The PDK used here is IHP SG13G2 with a modified .lib file: the timing, capacitance and power values were changed, while the .lef, .gds and wire RC files are unchanged. All results below are for the modified .lib, and differ from what the original PDK gives.

[src/rtl/datapath_pkg.sv]
// -----------------------------------------------------------------------------
// datapath_pkg
//   Shared encodings for the sequential datapath:
//     alu_op_t - ALU operation select (ALUop port encoding)
//     shift_t  - B-operand shifter select (shift port encoding)
//     state_t  - controller FSM states
// -----------------------------------------------------------------------------
package datapath_pkg;

    typedef enum logic [1:0] {
        ALU_ADD = 2'b00,   // A + B
        ALU_SUB = 2'b01,   // A - B
        ALU_AND = 2'b10,   // A & B
        ALU_NOT = 2'b11    // ~B
    } alu_op_t;

    typedef enum logic [1:0] {
        SH_NONE = 2'b00,   // pass through
        SH_LSL  = 2'b01,   // left by one
        SH_LSR  = 2'b10,   // logical right by one
        SH_ASR  = 2'b11    // arithmetic right by one
    } shift_t;

    typedef enum logic [2:0] {
        S_IDLE  = 3'd0,
        S_LOADA = 3'd1,
        S_LOADB = 3'd2,
        S_EXEC  = 3'd3,
        S_WB    = 3'd4
    } state_t;

endpackage

[src/rtl/datapath_regfile.sv]
// -----------------------------------------------------------------------------
// regfile
//   NREGS x WIDTH register file, one synchronous write port, one
//   combinational read port. All entries clear on asynchronous reset.
//   Ports:
//     clk, rst_n        clock, async active-low reset
//     we, waddr, wdata  write port (rising edge)
//     raddr, rdata      combinational read port
// -----------------------------------------------------------------------------
module regfile #(
    parameter int WIDTH = 16,
    parameter int NREGS = 8,
    localparam int RW   = $clog2(NREGS)
) (
    input  logic             clk,
    input  logic             rst_n,
    input  logic             we,
    input  logic [RW-1:0]    waddr,
    input  logic [WIDTH-1:0] wdata,
    input  logic [RW-1:0]    raddr,
    output logic [WIDTH-1:0] rdata
);

    logic [WIDTH-1:0] regs [NREGS];

    always_ff @(posedge clk or negedge rst_n) begin
        if (!rst_n) begin
            for (int i = 0; i < NREGS; i++) begin
                regs[i] <= '0;
            end
        end else if (we) begin
            regs[waddr] <= wdata;
        end
    end

    assign rdata = regs[raddr];

endmodule

[src/rtl/datapath_seq.sv]
// -----------------------------------------------------------------------------
// datapath_seq
//   Multi-cycle register-file datapath: R[rd] <= ALU(A=R[rs_a], B=shift(R[rs_b]))
//   sequenced by a five-state controller (IDLE, LOADA, LOADB, EXEC, WB).
//
//   Handshake: start is accepted only when the block is idle (IDLE state and
//   busy low); the operation fields are captured on that edge. busy rises on
//   the accepting edge and stays high through the one-cycle done pulse, so
//   start and ext_write are ignored for the whole operation including the
//   done cycle. There is no queueing.
//
//   Ports:
//     clk, rst_n                 clock, async active-low reset
//     datapath_in, ext_write,
//     ext_writenum               external register load (idle only)
//     start, rs_a, rs_b, rd,
//     shift, ALUop, asel, bsel,
//     imm, nowb                  operation request and its fields
//     busy, done                 operation status
//     datapath_out, N, V, Z      registered ALU result and status flags
//     fsm_state                  controller state, for observation
// -----------------------------------------------------------------------------
module datapath_seq
    import datapath_pkg::*;
#(
    parameter int WIDTH = 16,
    parameter int NREGS = 8,
    localparam int RW   = $clog2(NREGS)
) (
    input  logic             clk,
    input  logic             rst_n,
    input  logic [WIDTH-1:0] datapath_in,
    input  logic             ext_write,
    input  logic [RW-1:0]    ext_writenum,
    input  logic             start,
    input  logic [RW-1:0]    rs_a,
    input  logic [RW-1:0]    rs_b,
    input  logic [RW-1:0]    rd,
    input  logic [1:0]       shift,
    input  logic [1:0]       ALUop,
    input  logic             asel,
    input  logic             bsel,
    input  logic [WIDTH-1:0] imm,
    input  logic             nowb,
    output logic             busy,
    output logic             done,
    output logic [WIDTH-1:0] datapath_out,
    output logic             N,
    output logic             V,
    output logic             Z,
    output state_t           fsm_state
);

    typedef struct packed {
        logic [RW-1:0]    rs_a;
        logic [RW-1:0]    rs_b;
        logic [RW-1:0]    rd;
        shift_t           shift;
        alu_op_t          aluop;
        logic             asel;
        logic             bsel;
        logic [WIDTH-1:0] imm;
        logic             nowb;
    } cmd_t;

    state_t           state_q, state_d;
    cmd_t             cmd_q;
    logic [WIDTH-1:0] a_q, b_q, c_q;
    logic             n_q, v_q, z_q;
    logic             busy_q, done_q;

    logic             idle_free;
    logic             accept;
    logic             ext_we, wb_we, rf_we;
    logic [RW-1:0]    rf_waddr, rf_raddr;
    logic [WIDTH-1:0] rf_wdata, rf_rdata;

    logic [WIDTH-1:0] b_shift, a_in, b_in, alu_res;
    logic             alu_ovf;

    // busy stays high through the done cycle while the FSM is already back in
    // IDLE, so both conditions are needed to be truly free.
    assign idle_free = (state_q == S_IDLE) && !busy_q;
    assign accept    = idle_free && start;

    // Single write port: external loads only when free, write-back only in WB.
    // The two can never coincide because WB is not IDLE.
    assign ext_we   = idle_free && ext_write;
    assign wb_we    = (state_q == S_WB) && !cmd_q.nowb;
    assign rf_we    = ext_we || wb_we;
    assign rf_waddr = wb_we ? cmd_q.rd : ext_writenum;
    assign rf_wdata = wb_we ? c_q      : datapath_in;
    assign rf_raddr = (state_q == S_LOADA) ? cmd_q.rs_a : cmd_q.rs_b;

    regfile #(
        .WIDTH (WIDTH),
        .NREGS (NREGS)
    ) u_regfile (
        .clk   (clk),
        .rst_n (rst_n),
        .we    (rf_we),
        .waddr (rf_waddr),
        .wdata (rf_wdata),
        .raddr (rf_raddr),
        .rdata (rf_rdata)
    );

    // B shifter
    always_comb begin
        b_shift = b_q;
        case (cmd_q.shift)
            SH_NONE: b_shift = b_q;
            SH_LSL:  b_shift = {b_q[WIDTH-2:0], 1'b0};
            SH_LSR:  b_shift = {1'b0, b_q[WIDTH-1:1]};
            SH_ASR:  b_shift = {b_q[WIDTH-1], b_q[WIDTH-1:1]};
            default: b_shift = b_q;
        endcase
    end

    assign a_in = cmd_q.asel ? '0 : a_q;
    assign b_in = cmd_q.bsel ? cmd_q.imm : b_shift;

    // ALU: signed overflow when the result sign disagrees with what the
    // operand signs force (same-sign add, opposite-sign subtract).
    always_comb begin
        alu_res = '0;
        alu_ovf = 1'b0;
        case (cmd_q.aluop)
            ALU_ADD: begin
                alu_res = a_in + b_in;
                alu_ovf = (a_in[WIDTH-1] == b_in[WIDTH-1]) &&
                          (alu_res[WIDTH-1] != a_in[WIDTH-1]);
            end
            ALU_SUB: begin
                alu_res = a_in - b_in;
                alu_ovf = (a_in[WIDTH-1] != b_in[WIDTH-1]) &&
                          (alu_res[WIDTH-1] != a_in[WIDTH-1]);
            end
            ALU_AND: alu_res = a_in & b_in;
            ALU_NOT: alu_res = ~b_in;
            default: alu_res = '0;
        endcase
    end

    // Next-state logic
    always_comb begin
        state_d = state_q;
        case (state_q)
            S_IDLE:  if (accept) state_d = S_LOADA;
            S_LOADA: state_d = S_LOADB;
            S_LOADB: state_d = S_EXEC;
            S_EXEC:  state_d = S_WB;
            S_WB:    state_d = S_IDLE;
            default: state_d = S_IDLE;
        endcase
    end

    always_ff @(posedge clk or negedge rst_n) begin
        if (!rst_n) begin
            state_q <= S_IDLE;
            cmd_q   <= '0;
            a_q     <= '0;
            b_q     <= '0;
            c_q     <= '0;
            n_q     <= 1'b0;
            v_q     <= 1'b0;
            z_q     <= 1'b0;
            busy_q  <= 1'b0;
            done_q  <= 1'b0;
        end else begin
            state_q <= state_d;
            // done is registered so it lands one cycle after WB, when the
            // write-back is already visible in the register file.
            done_q  <= (state_q == S_WB);
            if (accept) begin
                cmd_q.rs_a  <= rs_a;
                cmd_q.rs_b  <= rs_b;
                cmd_q.rd    <= rd;
                cmd_q.shift <= shift_t'(shift);
                cmd_q.aluop <= alu_op_t'(ALUop);
                cmd_q.asel  <= asel;
                cmd_q.bsel  <= bsel;
                cmd_q.imm   <= imm;
                cmd_q.nowb  <= nowb;
                busy_q      <= 1'b1;
            end else if (done_q) begin
                busy_q      <= 1'b0;
            end
            if (state_q == S_LOADA) a_q <= rf_rdata;
            if (state_q == S_LOADB) b_q <= rf_rdata;
            if (state_q == S_EXEC) begin
                c_q <= alu_res;
                n_q <= alu_res[WIDTH-1];
                v_q <= alu_ovf;
                z_q <= (alu_res == '0);
            end
        end
    end

    assign busy         = busy_q;
    assign done         = done_q;
    assign datapath_out = c_q;
    assign N            = n_q;
    assign V            = v_q;
    assign Z            = z_q;
    assign fsm_state    = state_q;

endmodule

[config.mk]
export PLATFORM = ihp-sg13g2
export DESIGN_NAME = datapath_seq
export DESIGN_NICKNAME = d
export VERILOG_FILES = /design/src/rtl/datapath_pkg.sv /design/src/rtl/datapath_regfile.sv /design/src/rtl/datapath_seq.sv
export SDC_FILE = /design/constraint.sdc
export NUM_CORES = 1
export LEC_CHECK = 0
export BUFFER_PORTS_ARGS = -buffer_cell sg13g2_buf_2
export CAP_MARGIN = 20
export CORE_MARGIN = 17
export CORE_UTILIZATION = 50
export DETAILED_ROUTE_END_ITERATION = 10
export LIB_FILES = /design/modified/sg13g2_stdcell_typ_1p20V_25C.lib
export PLACE_DENSITY = 0.69
export SLEW_MARGIN = 20
export SYNTH_ARGS = -nofsm -noshare
export SYNTH_HDL_FRONTEND = slang
export SYNTH_SLANG_ARGS = --single-unit
[constraint.sdc]
create_clock -name clk -period 6.4 [get_ports clk]
set_input_delay 0.96 -clock clk [delete_from_list [all_inputs] [get_ports clk]]
set_output_delay 0.96 -clock clk [all_outputs]
set_load 0.01 [all_outputs]
[ihp-sg13g2_excerpts/config.mk]
# From ihp-sg13g2/config.mk (excerpt)
# A value set with ?= is a default, which the design's own settings replace.
export DONT_USE_CELLS += \
sg13g2_lgcp_1 \
sg13g2_sighold \
sg13g2_slgcp_1 \
sg13g2_dfrbp_2
export IO_PLACER_V ?= Metal2
export IO_PLACER_H ?= Metal3
export CORE_MARGIN ?= 17.5
export PLACE_DENSITY ?= 0.65
export MIN_ROUTING_LAYER    ?= Metal2
export MAX_ROUTING_LAYER    ?= Metal5
[ihp-sg13g2_excerpts/tech.lef]
# From ihp-sg13g2/lef/sg13g2_tech.lef (excerpt)
LAYER Metal2
  TYPE ROUTING ;
  DIRECTION VERTICAL ;
  PITCH 0.48 ;
  WIDTH 0.20 ;
END Metal2
LAYER Metal3
  TYPE ROUTING ;
  DIRECTION HORIZONTAL ;
  PITCH 0.42 ;
  WIDTH 0.20 ;
END Metal3
LAYER Metal4
  TYPE ROUTING ;
  DIRECTION VERTICAL ;
  PITCH 0.48 ;
  WIDTH 0.20 ;
END Metal4
LAYER Metal5
  TYPE ROUTING ;
  DIRECTION HORIZONTAL ;
  PITCH 0.42 ;
  WIDTH 0.20 ;
END Metal5
# From ihp-sg13g2/lef/sg13g2_stdcell.lef (excerpt)
SITE CoreSite
  CLASS CORE ;
  SIZE 0.48 BY 3.78 ;
END CoreSite
[ihp-sg13g2_excerpts/setRC.tcl]
# From ihp-sg13g2/setRC.tcl (excerpt)
# kohm/um and pF/um, for estimates until the routed wires are extracted.
set_layer_rc -layer Metal2 -resistance 2.53519E-03 -capacitance 1.69121E-04
set_layer_rc -layer Metal3 -resistance 1.54329E-03 -capacitance 1.82832E-04
set_layer_rc -layer Metal4 -resistance 6.31424E-04 -capacitance 1.66454E-04
set_layer_rc -layer Metal5 -resistance 6.84051E-04 -capacitance 8.57431E-05
set_wire_rc -signal -resistance 2.07259E-03 -capacitance 1.73072E-04
set_wire_rc -clock -resistance 2.48603E-03 -capacitance 1.44812E-04
[ihp-sg13g2_excerpts/modified/cells.lib]
/* modified .lib: these are not the original PDK's values */
/* An excerpt, not the whole library; the values are the modified ones that the flow read. Cells:
   for some kinds of gate, the type with the most total area after synthesis (run 1). Some cells of
   the worst setup path after layout (run 1) are included. Some of that path's arcs have their delay
   table, with only the index points near the path's slews and loads. Where several tables fit an
   arc's edges, the slowest sets its delay; tables that set no delay on this path are left out.
   Further tables are examples, with their first few index points only. Everything else is left out.
   */
/* /design/modified/sg13g2_stdcell_typ_1p20V_25C.lib (modified) */
library (sg13g2_stdcell_typ_1p20V_25C) {
  delay_model : table_lookup;
  capacitive_load_unit (1,pf);
  leakage_power_unit : "1pW";
  time_unit : "1ns";
  voltage_unit : "1V";
  nom_voltage : 1.2;
  power_lut_template (POWER_7x7ds1) {
    variable_1 : input_transition_time;
    variable_2 : total_output_net_capacitance;
  }
  lu_table_template (TIMING_DELAY_7x7ds1) {
    variable_1 : input_net_transition;
    variable_2 : total_output_net_capacitance;
  }
  power_lut_template (passive_POWER_7x1ds1) {
    variable_1 : input_transition_time;
  }
  cell (sg13g2_a21oi_1) {
    area : 9.072;
    cell_leakage_power : 88.1473;
    pin (Y) {
      direction : "output";
      function : "!((A1*A2)+B1)";
    }
    pin (A1) {
      direction : "input";
      capacitance : 0.00385782;
    }
    pin (A2) {
      direction : "input";
      capacitance : 0.00390335;
    }
    pin (B1) {
      direction : "input";
      capacitance : 0.00368421;
    }
  }
  cell (sg13g2_a221oi_1) {
    area : 14.5152;
    pin (Y) {
      direction : "output";
      function : "!((A1*A2)+(B1*B2)+C1)";
      timing () {
        related_pin : "B1";
        timing_sense : negative_unate;
        timing_type : combinational;
        when : "(A1 * !A2 * B2 * !C1)";
        cell_rise (TIMING_DELAY_7x7ds1) {
          index_1 ("0.0186, 0.0966");
          index_2 ("0.001, 0.0234");
          values ( \
            "0.112614, 0.349554", \
            "0.144084, 0.384621" \
          );
        }
      }
    }
    pin (A1) {
      direction : "input";
      capacitance : 0.00379718;
    }
    pin (A2) {
      direction : "input";
      capacitance : 0.00384316;
    }
    pin (B1) {
      direction : "input";
      capacitance : 0.0037434;
    }
    pin (B2) {
      direction : "input";
      capacitance : 0.00386636;
    }
    pin (C1) {
      direction : "input";
      capacitance : 0.00365555;
    }
  }
  cell (sg13g2_and2_1) {
    area : 9.072;
    cell_leakage_power : 114.216;
    pin (X) {
      direction : "output";
      function : "(A*B)";
    }
    pin (A) {
      direction : "input";
      capacitance : 0.00259341;
    }
    pin (B) {
      direction : "input";
      capacitance : 0.00258684;
    }
  }
  cell (sg13g2_and4_1) {
    area : 14.5152;
    pin (X) {
      direction : "output";
      function : "(A*B*C*D)";
      timing () {
        related_pin : "C";
        timing_sense : positive_unate;
        timing_type : combinational;
        cell_rise (TIMING_DELAY_7x7ds1) {
          index_1 ("0.0186, 0.0966, 0.174");
          index_2 ("0.001, 0.0234, 0.039");
          values ( \
            "0.185877, 0.299882, 0.361696", \
            "0.224659, 0.33906, 0.401311", \
            "0.254219, 0.370192, 0.432612" \
          );
        }
      }
    }
    pin (A) {
      direction : "input";
      capacitance : 0.00241717;
    }
    pin (B) {
      direction : "input";
      capacitance : 0.00254571;
    }
    pin (C) {
      direction : "input";
      capacitance : 0.00254101;
    }
    pin (D) {
      direction : "input";
      capacitance : 0.00254913;
    }
  }
  cell (sg13g2_buf_1) {
    area : 7.2576;
    cell_leakage_power : 89.3568;
    pin (X) {
      direction : "output";
      function : "A";
      timing () {
        related_pin : "A";
        timing_sense : positive_unate;
        timing_type : combinational;
        cell_fall (TIMING_DELAY_7x7ds1) {
          index_1 ("0.0186, 0.0966, 0.174");
          index_2 ("0.001, 0.0234, 0.039, 0.0648");
          values ( \
            "0.0405777, 0.0830761, 0.109936, 0.154129", \
            "0.0658206, 0.109445, 0.136355, 0.180584", \
            "0.0811742, 0.125867, 0.152862, 0.197209" \
          );
        }
      }
    }
    pin (A) {
      direction : "input";
      capacitance : 0.00262553;
    }
  }
  cell (sg13g2_dfrbpq_1) {
    area : 48.9888;
    cell_leakage_power : 556.462;
    pin (Q) {
      direction : "output";
      function : "IQ";
      timing () {
        related_pin : "CLK";
        timing_sense : non_unate;
        timing_type : rising_edge;
        cell_rise (TIMING_DELAY_7x7ds1) {
          index_1 ("0.0186, 0.0966");
          index_2 ("0.0234, 0.039, 0.0648");
          values ( \
            "0.268083, 0.320495, 0.407458", \
            "0.314239, 0.366792, 0.453322" \
          );
        }
      }
    }
    pin (CLK) {
      direction : "input";
      capacitance : 0.00315744;
      internal_power () {
        rise_power (passive_POWER_7x1ds1) {
          index_1 ("0.0186, 0.0966");
          values ( \
            "0.0138085, 0.0133256" \
          );
        }
      }
    }
    pin (D) {
      direction : "input";
      capacitance : 0.00161837;
    }
    pin (RESET_B) {
      direction : "input";
      capacitance : 0.00579879;
    }
    ff (IQ,IQN) {
      clear : "RESET_B'";
      clocked_on : "CLK";
      next_state : "D";
    }
  }
  cell (sg13g2_inv_1) {
    area : 5.4432;
    cell_leakage_power : 57.3329;
    pin (Y) {
      direction : "output";
      function : "!(A)";
      timing () {
        related_pin : "A";
        timing_sense : negative_unate;
        timing_type : combinational;
        cell_rise (TIMING_DELAY_7x7ds1) {
          index_1 ("0.0186, 0.0966");
          index_2 ("0.001, 0.0234");
          values ( \
            "0.0230325, 0.0950845", \
            "0.0446134, 0.142664" \
          );
        }
      }
    }
    pin (A) {
      direction : "input";
      capacitance : 0.0028101;
    }
  }
  cell (sg13g2_mux2_1) {
    area : 18.144;
    cell_leakage_power : 147.803;
    pin (X) {
      direction : "output";
      function : "(!S*A0)+(S*A1)";
      timing () {
        related_pin : "A0";
        timing_sense : positive_unate;
        timing_type : combinational;
        cell_rise (TIMING_DELAY_7x7ds1) {
          index_1 ("0.0186, 0.0966");
          index_2 ("0.001, 0.0234");
          values ( \
            "0.0800954, 0.151691", \
            "0.1161, 0.188033" \
          );
        }
      }
      internal_power () {
        related_pin : "S";
        rise_power (POWER_7x7ds1) {
          index_1 ("0.0186, 0.0966");
          index_2 ("0.001, 0.0234, 0.039");
          values ( \
            "0.00953061, 0.00993024, 0.00995911", \
            "0.0094347, 0.00981407, 0.00987539" \
          );
        }
      }
    }
    pin (A0) {
      direction : "input";
      capacitance : 0.00311422;
    }
    pin (A1) {
      direction : "input";
      capacitance : 0.00323076;
    }
    pin (S) {
      direction : "input";
      capacitance : 0.00565635;
    }
  }
  cell (sg13g2_nand2_1) {
    area : 7.2576;
    cell_leakage_power : 83.683;
    pin (Y) {
      direction : "output";
      function : "!(A*B)";
      timing () {
        related_pin : "A";
        timing_sense : negative_unate;
        timing_type : combinational;
        cell_fall (TIMING_DELAY_7x7ds1) {
          index_1 ("0.0966, 0.174");
          index_2 ("0.001, 0.0234, 0.039");
          values ( \
            "0.0598123, 0.187127, 0.2601", \
            "0.0743232, 0.227354, 0.305315" \
          );
        }
      }
    }
    pin (A) {
      direction : "input";
      capacitance : 0.00274163;
    }
    pin (B) {
      direction : "input";
      capacitance : 0.00282921;
    }
  }
  cell (sg13g2_nor2_1) {
    area : 7.2576;
    cell_leakage_power : 44.7787;
    pin (Y) {
      direction : "output";
      function : "!(A+B)";
    }
    pin (A) {
      direction : "input";
      capacitance : 0.00374004;
    }
    pin (B) {
      direction : "input";
      capacitance : 0.00359044;
    }
  }
  cell (sg13g2_nor4_1) {
    area : 10.8864;
    pin (Y) {
      direction : "output";
      function : "!(A+B+C+D)";
      timing () {
        related_pin : "B";
        timing_sense : negative_unate;
        timing_type : combinational;
        cell_fall (TIMING_DELAY_7x7ds1) {
          index_1 ("0.174, 0.3294");
          index_2 ("0.001, 0.0234, 0.039");
          values ( \
            "0.0774542, 0.157661, 0.197837", \
            "0.102632, 0.210761, 0.261241" \
          );
        }
      }
    }
    pin (A) {
      direction : "input";
      capacitance : 0.0036737;
    }
    pin (B) {
      direction : "input";
      capacitance : 0.00369369;
    }
    pin (C) {
      direction : "input";
      capacitance : 0.00365597;
    }
    pin (D) {
      direction : "input";
      capacitance : 0.00348409;
    }
  }
  cell (sg13g2_o21ai_1) {
    area : 9.072;
    cell_leakage_power : 72.1848;
    pin (Y) {
      direction : "output";
      function : "!((A1+A2)*B1)";
      timing () {
        related_pin : "A2";
        timing_sense : negative_unate;
        timing_type : combinational;
        cell_rise (TIMING_DELAY_7x7ds1) {
          index_1 ("0.0966, 0.174");
          index_2 ("0.001, 0.0234, 0.039");
          values ( \
            "0.0791077, 0.226793, 0.323744", \
            "0.0976878, 0.258116, 0.355461" \
          );
        }
      }
      internal_power () {
        related_pin : "B1";
        rise_power (POWER_7x7ds1) {
          index_1 ("0.0186, 0.0966, 0.174");
          index_2 ("0.001, 0.0234");
          values ( \
            "0.00233029, 0.00303695", \
            "0.00211926, 0.00271218", \
            "0.00232328, 0.00251313" \
          );
        }
      }
    }
    pin (A1) {
      direction : "input";
      capacitance : 0.0043493;
    }
    pin (A2) {
      direction : "input";
      capacitance : 0.00430937;
    }
    pin (B1) {
      direction : "input";
      capacitance : 0.00414042;
    }
  }
  cell (sg13g2_or2_1) {
    area : 9.072;
    cell_leakage_power : 58.5964;
    pin (X) {
      direction : "output";
      function : "(A+B)";
      timing () {
        related_pin : "A";
        timing_sense : positive_unate;
        timing_type : combinational;
        cell_rise (TIMING_DELAY_7x7ds1) {
          index_1 ("0.0186, 0.0966, 0.174");
          index_2 ("0.001, 0.0234, 0.039");
          values ( \
            "0.0479117, 0.10399, 0.140908", \
            "0.0795008, 0.136024, 0.172987", \
            "0.0998725, 0.157134, 0.194063" \
          );
        }
      }
    }
    pin (A) {
      direction : "input";
      capacitance : 0.00234531;
    }
    pin (B) {
      direction : "input";
      capacitance : 0.00218226;
    }
  }
  cell (sg13g2_xnor2_1) {
    area : 14.5152;
    cell_leakage_power : 188.924;
    pin (Y) {
      direction : "output";
      function : "!(A^B)";
      timing () {
        related_pin : "A";
        timing_sense : non_unate;
        timing_type : combinational;
        cell_rise (TIMING_DELAY_7x7ds1) {
          index_1 ("0.0186, 0.0966");
          index_2 ("0.001, 0.0234");
          values ( \
            "0.0456927, 0.156589", \
            "0.0688278, 0.18361" \
          );
        }
      }
    }
    pin (A) {
      direction : "input";
      capacitance : 0.00635262;
    }
    pin (B) {
      direction : "input";
      capacitance : 0.00574979;
    }
  }
}
The following results are with the modified .lib, not the original.
# Cells and area after synthesis (run 1), for the excerpt's cell types
# synth_cells_by_type
lib_cell	count	area_um2
dfrbpq_1	215	10532.6
mux2_1	245	4445.3
o21ai_1	88	798.3
buf_1	99	718.5
a21oi_1	73	662.3
nand2_1	84	609.6
nor2_1	83	602.4
a221oi_1	25	362.9
xnor2_1	12	174.2
and2_1	14	127.0
inv_1	23	125.2
nor4_1	8	87.1
or2_1	8	72.6
and4_1	4	58.1
other types (24)	227	3276.3
all cells	1208	22652.3

# Slew, load and delay along the final worst setup path (run 1)
# Extracted parasitics: loads include the wires, and delays are computed at the effective capacitance, not at the whole load.
# layout_launch
path_type	reg2reg
launch_clock_arrival_ns	0.2301
# layout_arcs
lib_cell	pins	edge_in_out	input_wire_delay_ns	in_slew_ns	load_pF	arc_delay_ns	out_arrival_ns
dfrbpq_1	CLK -> Q	rise -> rise	0.0000	0.0206	0.0402	0.3256	0.5557
a21o_1	A1 -> X	rise -> rise	0.0005	0.2033	0.0094	0.2079	0.7640
a21o_1	B1 -> X	rise -> rise	0.0001	0.0647	0.0285	0.1820	0.9461
nand2_1	A -> Y	rise -> fall	0.0005	0.1470	0.0382	0.2850	1.2315
a21o_2	A1 -> X	fall -> fall	0.0005	0.2613	0.0194	0.2621	1.4942
a221oi_1	B1 -> Y	fall -> rise	0.0003	0.0668	0.0059	0.1844	1.6789
nor4_1	B -> Y	rise -> fall	0.0001	0.1748	0.0270	0.1670	1.8459
buf_1	A -> X	fall -> fall	0.0008	0.1174	0.0381	0.1390	1.9856
o21ai_1	B1 -> Y	fall -> rise	0.0003	0.0951	0.0049	0.0596	2.0456
nand3_1	C -> Y	rise -> fall	0.0001	0.0810	0.0222	0.2374	2.2830
a221oi_1	B2 -> Y	fall -> rise	0.0004	0.2432	0.0284	0.5099	2.7933
a21oi_2	B1 -> Y	rise -> fall	0.0004	0.4872	0.0166	0.1533	2.9470
o21ai_1	A1 -> Y	fall -> rise	0.0002	0.1420	0.0069	0.1347	3.0819
nand3_1	B -> Y	rise -> fall	0.0000	0.0985	0.0183	0.2155	3.2974
a221oi_1	B2 -> Y	fall -> rise	0.0003	0.2108	0.0179	0.3826	3.6803
nand3b_1	A_N -> Y	rise -> rise	0.0002	0.3394	0.0078	0.1824	3.8629
a21o_1	A1 -> X	rise -> rise	0.0001	0.0742	0.0032	0.1338	3.9968
and4_1	C -> X	rise -> rise	0.0000	0.0358	0.0126	0.2535	4.2503
nand4_1	A -> Y	rise -> fall	0.0001	0.1015	0.0052	0.1351	4.3855
o21ai_1	A2 -> Y	fall -> rise	0.0000	0.1337	0.0019	0.0942	4.4797
# layout_capture
t_arrival_ns	4.4798
required_time_ns	6.4787
slack_ns	1.9989

The following results are with the modified .lib, not the original.
==> results_dict.tcl, run 1 <==
set metrics [dict create \
    finalMaxSlewViolations 0 \
    nets 1387 \
    synth_comb_area_leader "multiplexers" \
    io_buffers 78 \
    tapCellCount 0 \
    initial_core_util 0.514 \
    synthCells 1208 \
    critical_path_class "flop to flop" \
    place_hpwl_um 34400 \
    worst_path_max_delay_cell "a221oi_1" \
    crit_arrival_ns 4.48 \
    comb_power_share 0.014 \
    netlist_top_cells_area "dfrbpq_1 46%, mux2_1 20%, mux4_1 5.4%" \
    pwr-share-seq 0.617 \
    min_period_ns 4.40 \
    synth.largest_area_cell "dfrbpq_1" \
    grt_pass1_wl_um 68000 \
    cts_buffer_depth 3 \
    synth_cell_types 38 \
    routed_wirelength_um 44100 \
    clock_skew_ns 0.00848 \
    grt_pass1_vias 9689 \
    fp.dieH_um 247 \
    drt_iter0_drc 502 \
    required_ns 6.48 \
    nFillCells 2288 \
    core_area_um2 44100 \
    synth_simple_gate_area_frac 0.127 \
    avgSynthCellArea_um2 18.8 \
    cts.clk_slew.worst_paths_ns 0.02 \
    track_usage 0.0937 \
    path_cells "a21o_1, a21o_1, nand2_1, a21o_2, a221oi_1, nor4_1, buf_1, o21ai_1, nand3_1, a221oi_1, a21oi_2, o21ai_1, nand3_1, a221oi_1, nand3b_1, a21o_1, and4_1, nand4_1, o21ai_1" \
    startpoint_type "flop" \
    syn_nets 1263 \
    worstSkewPairLatency_ns 0.23 \
    power_density_nw_per_um2 149 \
    die_area_um2 60900 \
    via_per_inst 7.08 \
    fin_tns_setup_ns 0 \
    vdd_drop_max_v 0.00214 \
    cts_resized 0 \
    synth_top_area_share 0.465 \
    crit_buf_inv 1 \
    switching_power_uw 455 \
    gp_congestion 0.477 \
    ant_nets 0 \
    max-cap-violations 0 \
    regToRegSetupSlack_ns 2.00 \
    drv_fanout 0 \
    hold_class "flop to flop" \
    netlist_area_um2 22700 \
    netSwitchingFraction 0.123 \
    overflow 0 \
    cts_tree "done" \
    path_max_fanout 8 \
    vias 9432 \
    clkSinkCount 215 \
    fin_cells 1332 \
    synth-seq-cells 215 \
    yosysSeqAreaShare 0.465 \
    intPower_uw 3230 \
    crit_family "compound AO/OA/AOI/OAI gates" \
    relSlewSlack 0.788 \
    worst_pin_slew_ns 0.531 \
    grt_antenna_before_repair 0 \
    finalSetupViolCount 0 \
    hold_viol_final 0 \
    yosys_warnings 1 \
    cts_setup_buffers 0 \
    htree_levels 2 \
    cp-end-kind "flop" \
    drtPass1Iterations 5 \
    grt_max_degree 9 \
    rsz0062_at_grt "no" \
    cts_hold_buf 0 \
    drive_gt1_frac 0.0923 \
    avgRoutedWirePerCell_um 33.1 \
    rows 55 \
    synth_compound_area_frac 0.104 \
    num_antenna_cells 0 \
    period_share 0.688 \
    ios 79 \
    fmax_mhz 227 \
    slowest_delay_ns 0.51 \
    root_buffer "buf_8" \
    pwr-share-clk 0.369 \
    placed_cells 1298 \
    synth_xor_area_frac 0.00769 \
    die_width_um 247 \
    outcome "finished, final reports clean" \
    area_growth_pct 9.37 \
    drc 0 \
    cts_made_buffers 32 \
    p_leak_uw 1.23 \
    synthMuxAreaShare 0.252 \
]
worst reg2reg max path: stages, from the launching register on:
cell and delay [ns]:
dfrbpq_1 0.33, a21o_1 0.21, a21o_1 0.18, nand2_1 0.29
a21o_2 0.26, a221oi_1 0.18, nor4_1 0.17, buf_1 0.14
o21ai_1 0.06, nand3_1 0.24, a221oi_1 0.51, a21oi_2 0.15
o21ai_1 0.13, nand3_1 0.22, a221oi_1 0.38, nand3b_1 0.18
a21o_1 0.13, and4_1 0.25, nand4_1 0.14, o21ai_1 0.09
per-stage QoR:
stage | setup WS, ns | utilization | power, uW | area (um2) | hold WS [ns]
2_1_floorplan | 3.04 | - | 2300 | 22700 | 0.331
3_3_place_gp | 2.28 | 0.530 | 2340 | 23400 | 0.301
3_5_place_dp | 2.11 | 0.530 | 2340 | 23400 | 0.304
4_1_cts | 2.08 | 0.562 | 3690 | 24800 | 0.318
5_1_grt | 1.66 | 0.562 | 3750 | 24800 | 0.348
6_report | 2.00 | 0.562 | 3690 | 24800 | 0.313
layer usage:
layer,up-vias,track usage,wire [um]
Metal5,-,0,0
Metal4,0,0,1170
Metal3,209,0.151,19800
Metal2,4427,0.232,23100
Metal1,4796,-,-
cell type report:
class,count,area [um2],share of cell area
multi-input cells,860,11100,0.449
inverters,24,136,0.00549
clock buffers,34,1400,0.0564
repair buffers,199,1590,0.0640
flip-flops and latches,215,10500,0.425
flip-flops by register name (all words and copies together) (netlist names):
register / flops
fsm_state: 3
busy: 1
done: 1
V: 1
a_q: 16
Z: 1
u_regfile.regs: 128
cmd_q: 32
b_q: 16
datapath_out: 16
path summary, 6_finish.rpt:
kind / startpoint / end / depth (start not counted)
max in group asynchronous: rst_n / datapath_out[15]$_DFFE_PN0P_ / 6
max: cmd_q[22]$_DFFE_PN0P_ / Z$_DFFE_PN0P_ / 19
min: done$_DFF_PN0_ / busy$_DFFE_PN0P_ / 1
min in group asynchronous: rst_n / cmd_q[31]$_DFFE_PN0P_ / 2
max reg2reg: cmd_q[22]$_DFFE_PN0P_ / Z$_DFFE_PN0P_ / 19
min reg2reg: done$_DFF_PN0_ / busy$_DFFE_PN0P_ / 1
placed cells by master (no fill, tap or decap), types with 22 or more instances in the layout:
| cell type | Yosys | routed |
|---|---|---|
| nand2_1 | 84 | 84 |
| nor3_1 | 31 | 31 |
| inv_1 | 23 | 23 |
| buf_16 | 0 | 28 |
| buf_1 | 99 | 121 |
| nor2_1 | 83 | 83 |
| o21ai_1 | 88 | 88 |
| nand3_1 | 32 | 32 |
| dfrbpq_1 | 215 | 215 |
| mux4_1 | 32 | 32 |
| a21o_1 | 27 | 27 |
| mux2_1 | 245 | 245 |
| a221oi_1 | 25 | 25 |
| nand2b_1 | 31 | 31 |
| nor2b_1 | 22 | 22 |
| buf_2 | 4 | 79 |
| a21oi_1 | 73 | 73 |
power by group through the flow:
stage	sequential [uW]	combinational [uW]	clock, uW
final	2280	51.1	1360
after floorplan	2290	11.1	0
after detailed placement	2290	51.4	0
after CTS	2280	51.6	1360
after global placement	2290	51.0	0
after global routing	2280	55.6	1420
logic make-up after synthesis:
family | after synthesis
simple gates | 339
buf+inv | 133
xor+xnor | 12
mux | 279
compound gates | 230
flops | 215
cells in the mapped netlist:
cell and count:
a21o_1 27, or3_1 2, buf_4 4, a22oi_1 14
nor2_2 1, buf_2 4, and2_1 14, nor4_1 8
o21ai_1 88, and2_2 1, inv_1 23, nand2_1 84
xnor2_1 12, a21oi_1 73, inv_4 1, nor2b_1 22
a21o_2 1, nor2_1 83, mux2_2 2, or4_1 1
mux4_1 32, a221oi_1 25, nor3_1 31, nand3_1 32
and4_1 4, nor4_2 1, nand2b_2 1, dfrbpq_1 215
nand2b_1 31, buf_1 99, mux2_1 245, or2_1 8
and3_1 2, buf_8 2, a21oi_2 2, nand3b_1 5
nand4_1 7, nand2_2 1
No activity file was read; power rests on OpenSTA's default activity.
==> run 2: changes to the inputs <==
--- a/config.mk
+++ b/config.mk
@@ -5,13 +5,14 @@
 export SDC_FILE = /design/constraint.sdc
 export NUM_CORES = 1
 export LEC_CHECK = 0
+export ABC_AREA = 1
 export BUFFER_PORTS_ARGS = -buffer_cell sg13g2_buf_2
 export CAP_MARGIN = 20
 export CORE_MARGIN = 17
 export CORE_UTILIZATION = 50
 export DETAILED_ROUTE_END_ITERATION = 10
 export LIB_FILES = /design/modified/sg13g2_stdcell_typ_1p20V_25C.lib
-export PLACE_DENSITY = 0.69
+export PLACE_DENSITY = 0.72
 export SLEW_MARGIN = 20
 export SYNTH_ARGS = -nofsm -noshare
 export SYNTH_HDL_FRONTEND = slang
==> constraint.sdc (replaced) <==
create_clock -name clk -period 4 [get_ports clk]
set_input_delay 0.6 -clock clk [delete_from_list [all_inputs] [get_ports clk]]
set_output_delay 0.6 -clock clk [all_outputs]
set_load 0.01 [all_outputs]
The following results are with the modified .lib, not the original.
==> results_dict.tcl, run 2 <==
set metrics [dict create \
    outcome "finished, final reports clean" \
    track_usage 0.0978 \
    layout_common_cells "266 x o21ai_1, 215 x dfrbpq_1, 167 x nand2_1" \
    min_period_ns 3.08 \
    hold_viol_final 0 \
    top_regs "u_regfile.regs x128, cmd_q x32" \
    fin_tns_setup_ns 0 \
    finalMaxSlewViolations 0 \
    nets 1560 \
    rsz0062_at_grt "no" \
    hold_class "flop to flop" \
    min_delay_path_depth 1 \
    hold_end "busy$_DFFE_PN0P_" \
    avgSynthCellArea_um2 15.5 \
    overflow 0 \
    grt_pass1_vias 9668 \
    r2r_start "cmd_q[22]$_DFFE_PN0P_" \
    worstSkewPairLatency_ns 0.24 \
    drv_fanout 0 \
    die_area_um2 57200 \
    synth-seq-cells 215 \
    num_antenna_cells 0 \
    htree_levels 2 \
    utilization 0.569 \
    crit_arrival_ns 3.18 \
    cts_setup_buffers 0 \
    vdd_drop_max_v 0.0119 \
    min_from "done$_DFF_PN0_" \
    comb_power_share 0.372 \
    avgRoutedWirePerCell_um 28.5 \
    ant_nets 0 \
    top_layer "Metal4" \
    drt-metal2-wl_um 22000 \
    ys_top_cells_by_count "266 x o21ai_1, 215 x dfrbpq_1, 167 x nand2_1" \
    io_buffers 78 \
    grt_pass1_wl_um 66500 \
    required_ns 4.10 \
    clock_skew_ns 0.00707 \
    cts_tree "done" \
    finalInstanceArea_um2 23300 \
    cts_resized 0 \
    regMostFlops "u_regfile.regs" \
    initial_core_util 0.514 \
    power_uw 12500 \
    power_density_nw_per_um2 537 \
    worst_pin_slew_ns 0.619 \
    worstRegToRegCells 27 \
    core_area_um2 41000 \
    die_width_um 239 \
    metal3_length_um 19500 \
    rr_endpoint "Z$_DFFE_PN0P_" \
    cts_made_buffers 32 \
    placed_cells 1471 \
    relSlewSlack 0.753 \
    p_leak_uw 1.13 \
    pwr-share-clk 0.174 \
    netlist_area_um2 21100 \
    period_share 0.771 \
    gp_congestion 0.507 \
    dpl-instance-area_um2 21900 \
    drc 0 \
    synth_top_area_share 0.500 \
    wl_metal4_um 1300 \
    synth.largest_area_cell "dfrbpq_1" \
    intPower_uw 8680 \
    cts_buffer_depth 3 \
    regToRegSetupSlack_ns 0.92 \
    tapCellCount 0 \
    ios 79 \
    critical_path_class "flop to flop" \
    startpoint "cmd_q[22]$_DFFE_PN0P_" \
    switching_power_uw 3850 \
    synthCells 1362 \
    finalSetupViolCount 0 \
    drive_gt1_frac 0.120 \
    netlist_top_cells_area "dfrbpq_1 50%, o21ai_1 11%, mux2_1 7.6%" \
    fin_cells 1505 \
    fp.dieH_um 239 \
    cts_hold_buf 0 \
    yosysSeqAreaShare 0.500 \
    area_growth_pct 10.8 \
    max-cap-violations 0 \
    root_buffer "buf_8" \
    yosys_warnings 1 \
    startpoint_type "flop" \
    grt_antenna_before_repair 0 \
    final_common_cell "o21ai_1" \
    drtPass1Iterations 5 \
    fmax_mhz 324 \
    clkSinkCount 215 \
    place_hpwl_um 33400 \
    cts.clk_slew.worst_paths_ns 0.02 \
    rows 53 \
    yosysMostFrequentCell "o21ai_1" \
    pwr-share-seq 0.455 \
    vias 9787 \
    netSwitchingFraction 0.307 \
    drt_iter0_drc 570 \
    routed_wirelength_um 42900 \
    synth_cell_types 34 \
    largest_register_ffs 128 \
    grt_max_degree 9 \
    via_per_inst 6.50 \
    syn_nets 1417 \
    synth_top_flop_cell "dfrbpq_1" \
    cp-end-kind "flop" \
    path_max_fanout 8 \
]
==> run 2: cell count changes in the layout (fill, tap and decap cells not counted), sizes merged, moves of 32 or more <==
cell   delta
nand2    +99
mux4     -32
o21ai   +178
nor2b    +33
mux2    -159
inv     +135
==> run 2: stage by stage <==
stage	hold slack (ns)	setup WS, ns
finish	0.310	0.916
global route	0.325	0.631
CTS	0.312	0.963
detailed placement	0.303	0.972
global placement	0.304	1.05
floorplan	0.318	1.34
==> run 2: kinds of logic (layout without fill, tap and decap cells) <==
family,after synthesis,count (layout),share of synthesized area
compound gates,387,387,0.172
mux,88,88,0.0758
xor+xnor,10,10,0.00689
simple gates,405,405,0.166
flops,215,215,0.500
buf+inv,257,400,0.0791
==> run 2: routing by layer <==
metal	up-vias	GRT usage
Metal3	245	0.159
Metal5	-	0
Metal1	4978	-
Metal4	0	0
Metal2	4564	0.241
==> run 2: worst max-delay path, cell delays in order (launching register included) <==
cell	delay [ns]
dfrbpq_1	0.24
buf_1	0.14
nor2_1	0.11
buf_1	0.14
a22oi_1	0.14
nand3b_1	0.13
o21ai_1	0.12
xor2_1	0.16
inv_1	0.08
nand2_2	0.06
nand2b_2	0.07
nand2_2	0.05
nand2_2	0.07
nand2_2	0.04
nand2b_2	0.11
a21oi_2	0.12
a21oi_1	0.10
o21ai_1	0.05
nand3_1	0.17
nor4_1	0.17
nand2_1	0.10
nor3_1	0.10
nor2b_1	0.12
nand2b_1	0.08
nor2_1	0.06
nor2b_1	0.11
nand2_2	0.07
nand2_2	0.03
==> run 2: how the worst max path moves through the flow <==
stage / slack, ns / end
floorplan: 1.34 / Z$_DFFE_PN0P_
global placement: 1.05 / Z$_DFFE_PN0P_
detailed placement: 0.97 / Z$_DFFE_PN0P_
CTS: 0.96 / Z$_DFFE_PN0P_
global route: 0.63 / Z$_DFFE_PN0P_
finish: 0.92 / Z$_DFFE_PN0P_
==> run 2: area by class of cell <==
cell class / count / area (um2)
clock buffers: 34 / 1400
flip-flops and latches: 215 / 10500
repair buffers: 207 / 1640
multi-input cells: 890 / 8860
inverters: 159 / 889
fillers: 2198 / 17600
==> run 2: power by group through the flow <==
stage / combinational (uW) / clock, uW / sequential (uW)
floorplan: 3570 / 0 / 5600
global placement: 4500 / 0 / 5700
detailed placement: 4590 / 0 / 5720
CTS: 4620 / 2180 / 5700
global route: 5100 / 2250 / 5770
finish: 4660 / 2180 / 5700
==> run 3: changes to the inputs <==
--- a/config.mk
+++ b/config.mk
@@ -12,7 +12,7 @@
 export CORE_UTILIZATION = 50
 export DETAILED_ROUTE_END_ITERATION = 10
 export LIB_FILES = /design/modified/sg13g2_stdcell_typ_1p20V_25C.lib
-export PLACE_DENSITY = 0.72
+export PLACE_DENSITY = 0.7
 export SLEW_MARGIN = 20
 export SYNTH_ARGS = -nofsm -noshare
 export SYNTH_HDL_FRONTEND = slang
==> constraint.sdc (replaced) <==
create_clock -name clk -period 3 [get_ports clk]
set_input_delay 0.45 -clock clk [delete_from_list [all_inputs] [get_ports clk]]
set_output_delay 0.45 -clock clk [all_outputs]
set_load 0.01 [all_outputs]
The following results are with the modified .lib, not the original.
==> results_dict.tcl, run 3 (synthesis results as in run 2) <==
set metrics [dict create \
    outcome "finished, final reports clean" \
    grt_max_degree 9 \
    startpoint_type "flop" \
    rr_endpoint "datapath_out[15]$_DFFE_PN0P_" \
    drt_iter0_drc 662 \
    io_buffers 78 \
    die_area_um2 57200 \
    die_width_um 239 \
    routed_wirelength_um 43900 \
    cts_tree "done" \
    root_buffer "buf_8" \
    min_period_ns 2.85 \
    rows 53 \
    area_growth_pct 13.0 \
    ant_nets 0 \
    power_density_nw_per_um2 722 \
    relSlewSlack 0.746 \
    hold_viol_final 0 \
    largest_register_ffs 128 \
    ios 79 \
    final_common_cell "o21ai_1" \
    startpoint "cmd_q[22]$_DFFE_PN0P_" \
    vias 10000 \
    track_usage 0.0985 \
    placed_cells 1487 \
    clkSinkCount 215 \
    finalSetupViolCount 0 \
    fin_cells 1558 \
    cts_buffer_depth 3 \
    clock_skew_ns 0.00647 \
    cts_made_buffers 32 \
    crit_arrival_ns 2.94 \
    crit_top_cell "nor2b_2" \
    max-cap-violations 0 \
    worstSkewPairLatency_ns 0.24 \
    rsz0062_at_grt "yes" \
    core_area_um2 41000 \
    critical_path_class "flop to flop" \
    worst_pin_slew_ns 0.637 \
    fmax_mhz 351 \
    via_per_inst 6.45 \
    num_antenna_cells 0 \
    worst_path_max_delay_cell "dfrbpq_2" \
    drive_gt1_frac 0.131 \
    worstRegToRegCells 33 \
    required_ns 3.09 \
    nets 1613 \
    grt_antenna_before_repair 0 \
    drv_fanout 0 \
    regToRegSetupSlack_ns 0.15 \
    dpl-instance-area_um2 22100 \
    top_regs "u_regfile.regs x128, cmd_q x32" \
    finalMaxSlewViolations 0 \
    cts_hold_buf 0 \
    avgRoutedWirePerCell_um 28.2 \
    regMostFlops "u_regfile.regs" \
    cts.clk_slew.worst_paths_ns 0.02 \
    overflow 0 \
    period_share 0.950 \
    finalInstanceArea_um2 23800 \
    fp.dieH_um 239 \
    vdd_drop_max_v 0.0124 \
    power_uw 17200 \
    layout_common_cells "266 x o21ai_1, 213 x dfrbpq_1, 175 x buf_1" \
    p_leak_uw 1.10 \
    place_hpwl_um 34200 \
    crit_path_end "datapath_out[15]$_DFFE_PN0P_" \
    grt_pass1_wl_um 66800 \
    hold_class "flop to flop" \
    cp-end-kind "flop" \
    path_max_fanout 7 \
    r2r_start "cmd_q[22]$_DFFE_PN0P_" \
    hold_slack_ns 0.320 \
    htree_levels 2 \
    drc 0 \
    drtPass1Iterations 4 \
    nFillCells 2183 \
    gp_congestion 0.481 \
    tapCellCount 0 \
    slowest_delay_ns 0.26 \
    initial_core_util 0.514 \
    grt_pass1_vias 9719 \
]
-- run 3: per-stage QoR --
| stage | setup TNS (ns) | setup slack (ns) | utilization |
|---|---|---|---|
| after floorplan | 0 | 0.338 | - |
| after global placement | 0 | 0.119 | 0.538 |
| after detailed placement | 0 | 0.0396 | 0.538 |
| after CTS | 0 | 0.0264 | 0.572 |
| after global routing | -0.116 | -0.0793 | 0.581 |
| final | 0 | 0.151 | 0.581 |
-- run 3: power by group --
| group | switching, uW | internal (uW) |
|---|---|---|
| clock | 904 | 2000 |
| sequential | 486 | 7100 |
| combinational | 3940 | 2750 |
-- run 3: final cells by class --
cell class / instances / area [um2] / area share
sequential: 215 / 10500 / 0.443
clock buffer: 34 / 1400 / 0.0587
timing repair buffer: 260 / 2060 / 0.0864
inverter: 159 / 904 / 0.0380
multi-input combinational: 890 / 8910 / 0.374
-- run 3: per-layer routing --
| layer | routed length [um] | share of wire | up-vias | track usage |
|---|---|---|---|---|
| Metal4 | 2270 | 0.052 | 3 | 0.00290 |
| Metal2 | 22100 | 0.50 | 4641 | 0.245 |
| Metal5 | 12 | 0.00027 | - | 0 |
| Metal1 | - | - | 5065 | - |
| Metal3 | 19500 | 0.44 | 337 | 0.156 |
-- run 3: worst min path at each step --
stage | startpoint | end | slack (ns) | cells past startpoint
after floorplan | a_q[0]$_DFFE_PN0P_ | a_q[0]$_DFFE_PN0P_ | 0.32 | 2
after CTS | done$_DFF_PN0_ | busy$_DFFE_PN0P_ | 0.32 | 1
final | done$_DFF_PN0_ | busy$_DFFE_PN0P_ | 0.32 | 1
after global routing | done$_DFF_PN0_ | busy$_DFFE_PN0P_ | 0.33 | 1
after detailed placement | done$_DFF_PN0_ | busy$_DFFE_PN0P_ | 0.31 | 1
after global placement | done$_DFF_PN0_ | busy$_DFFE_PN0P_ | 0.32 | 1
-- run 3: critical path: cells and delay by family, from the launching register on --
family	cells	cell delay [ns]
simple gates	25	1.62
compound gates	3	0.42
buf+inv	4	0.29
flops	1	0.26
xor+xnor	1	0.10
-- run 3: repair_timing --
item                       4_1_cts  5_1_grt
hold endpoints to repair         0        0
setup buffers                    0       37
setup endpoints to repair        0        5
resized for setup                0       23
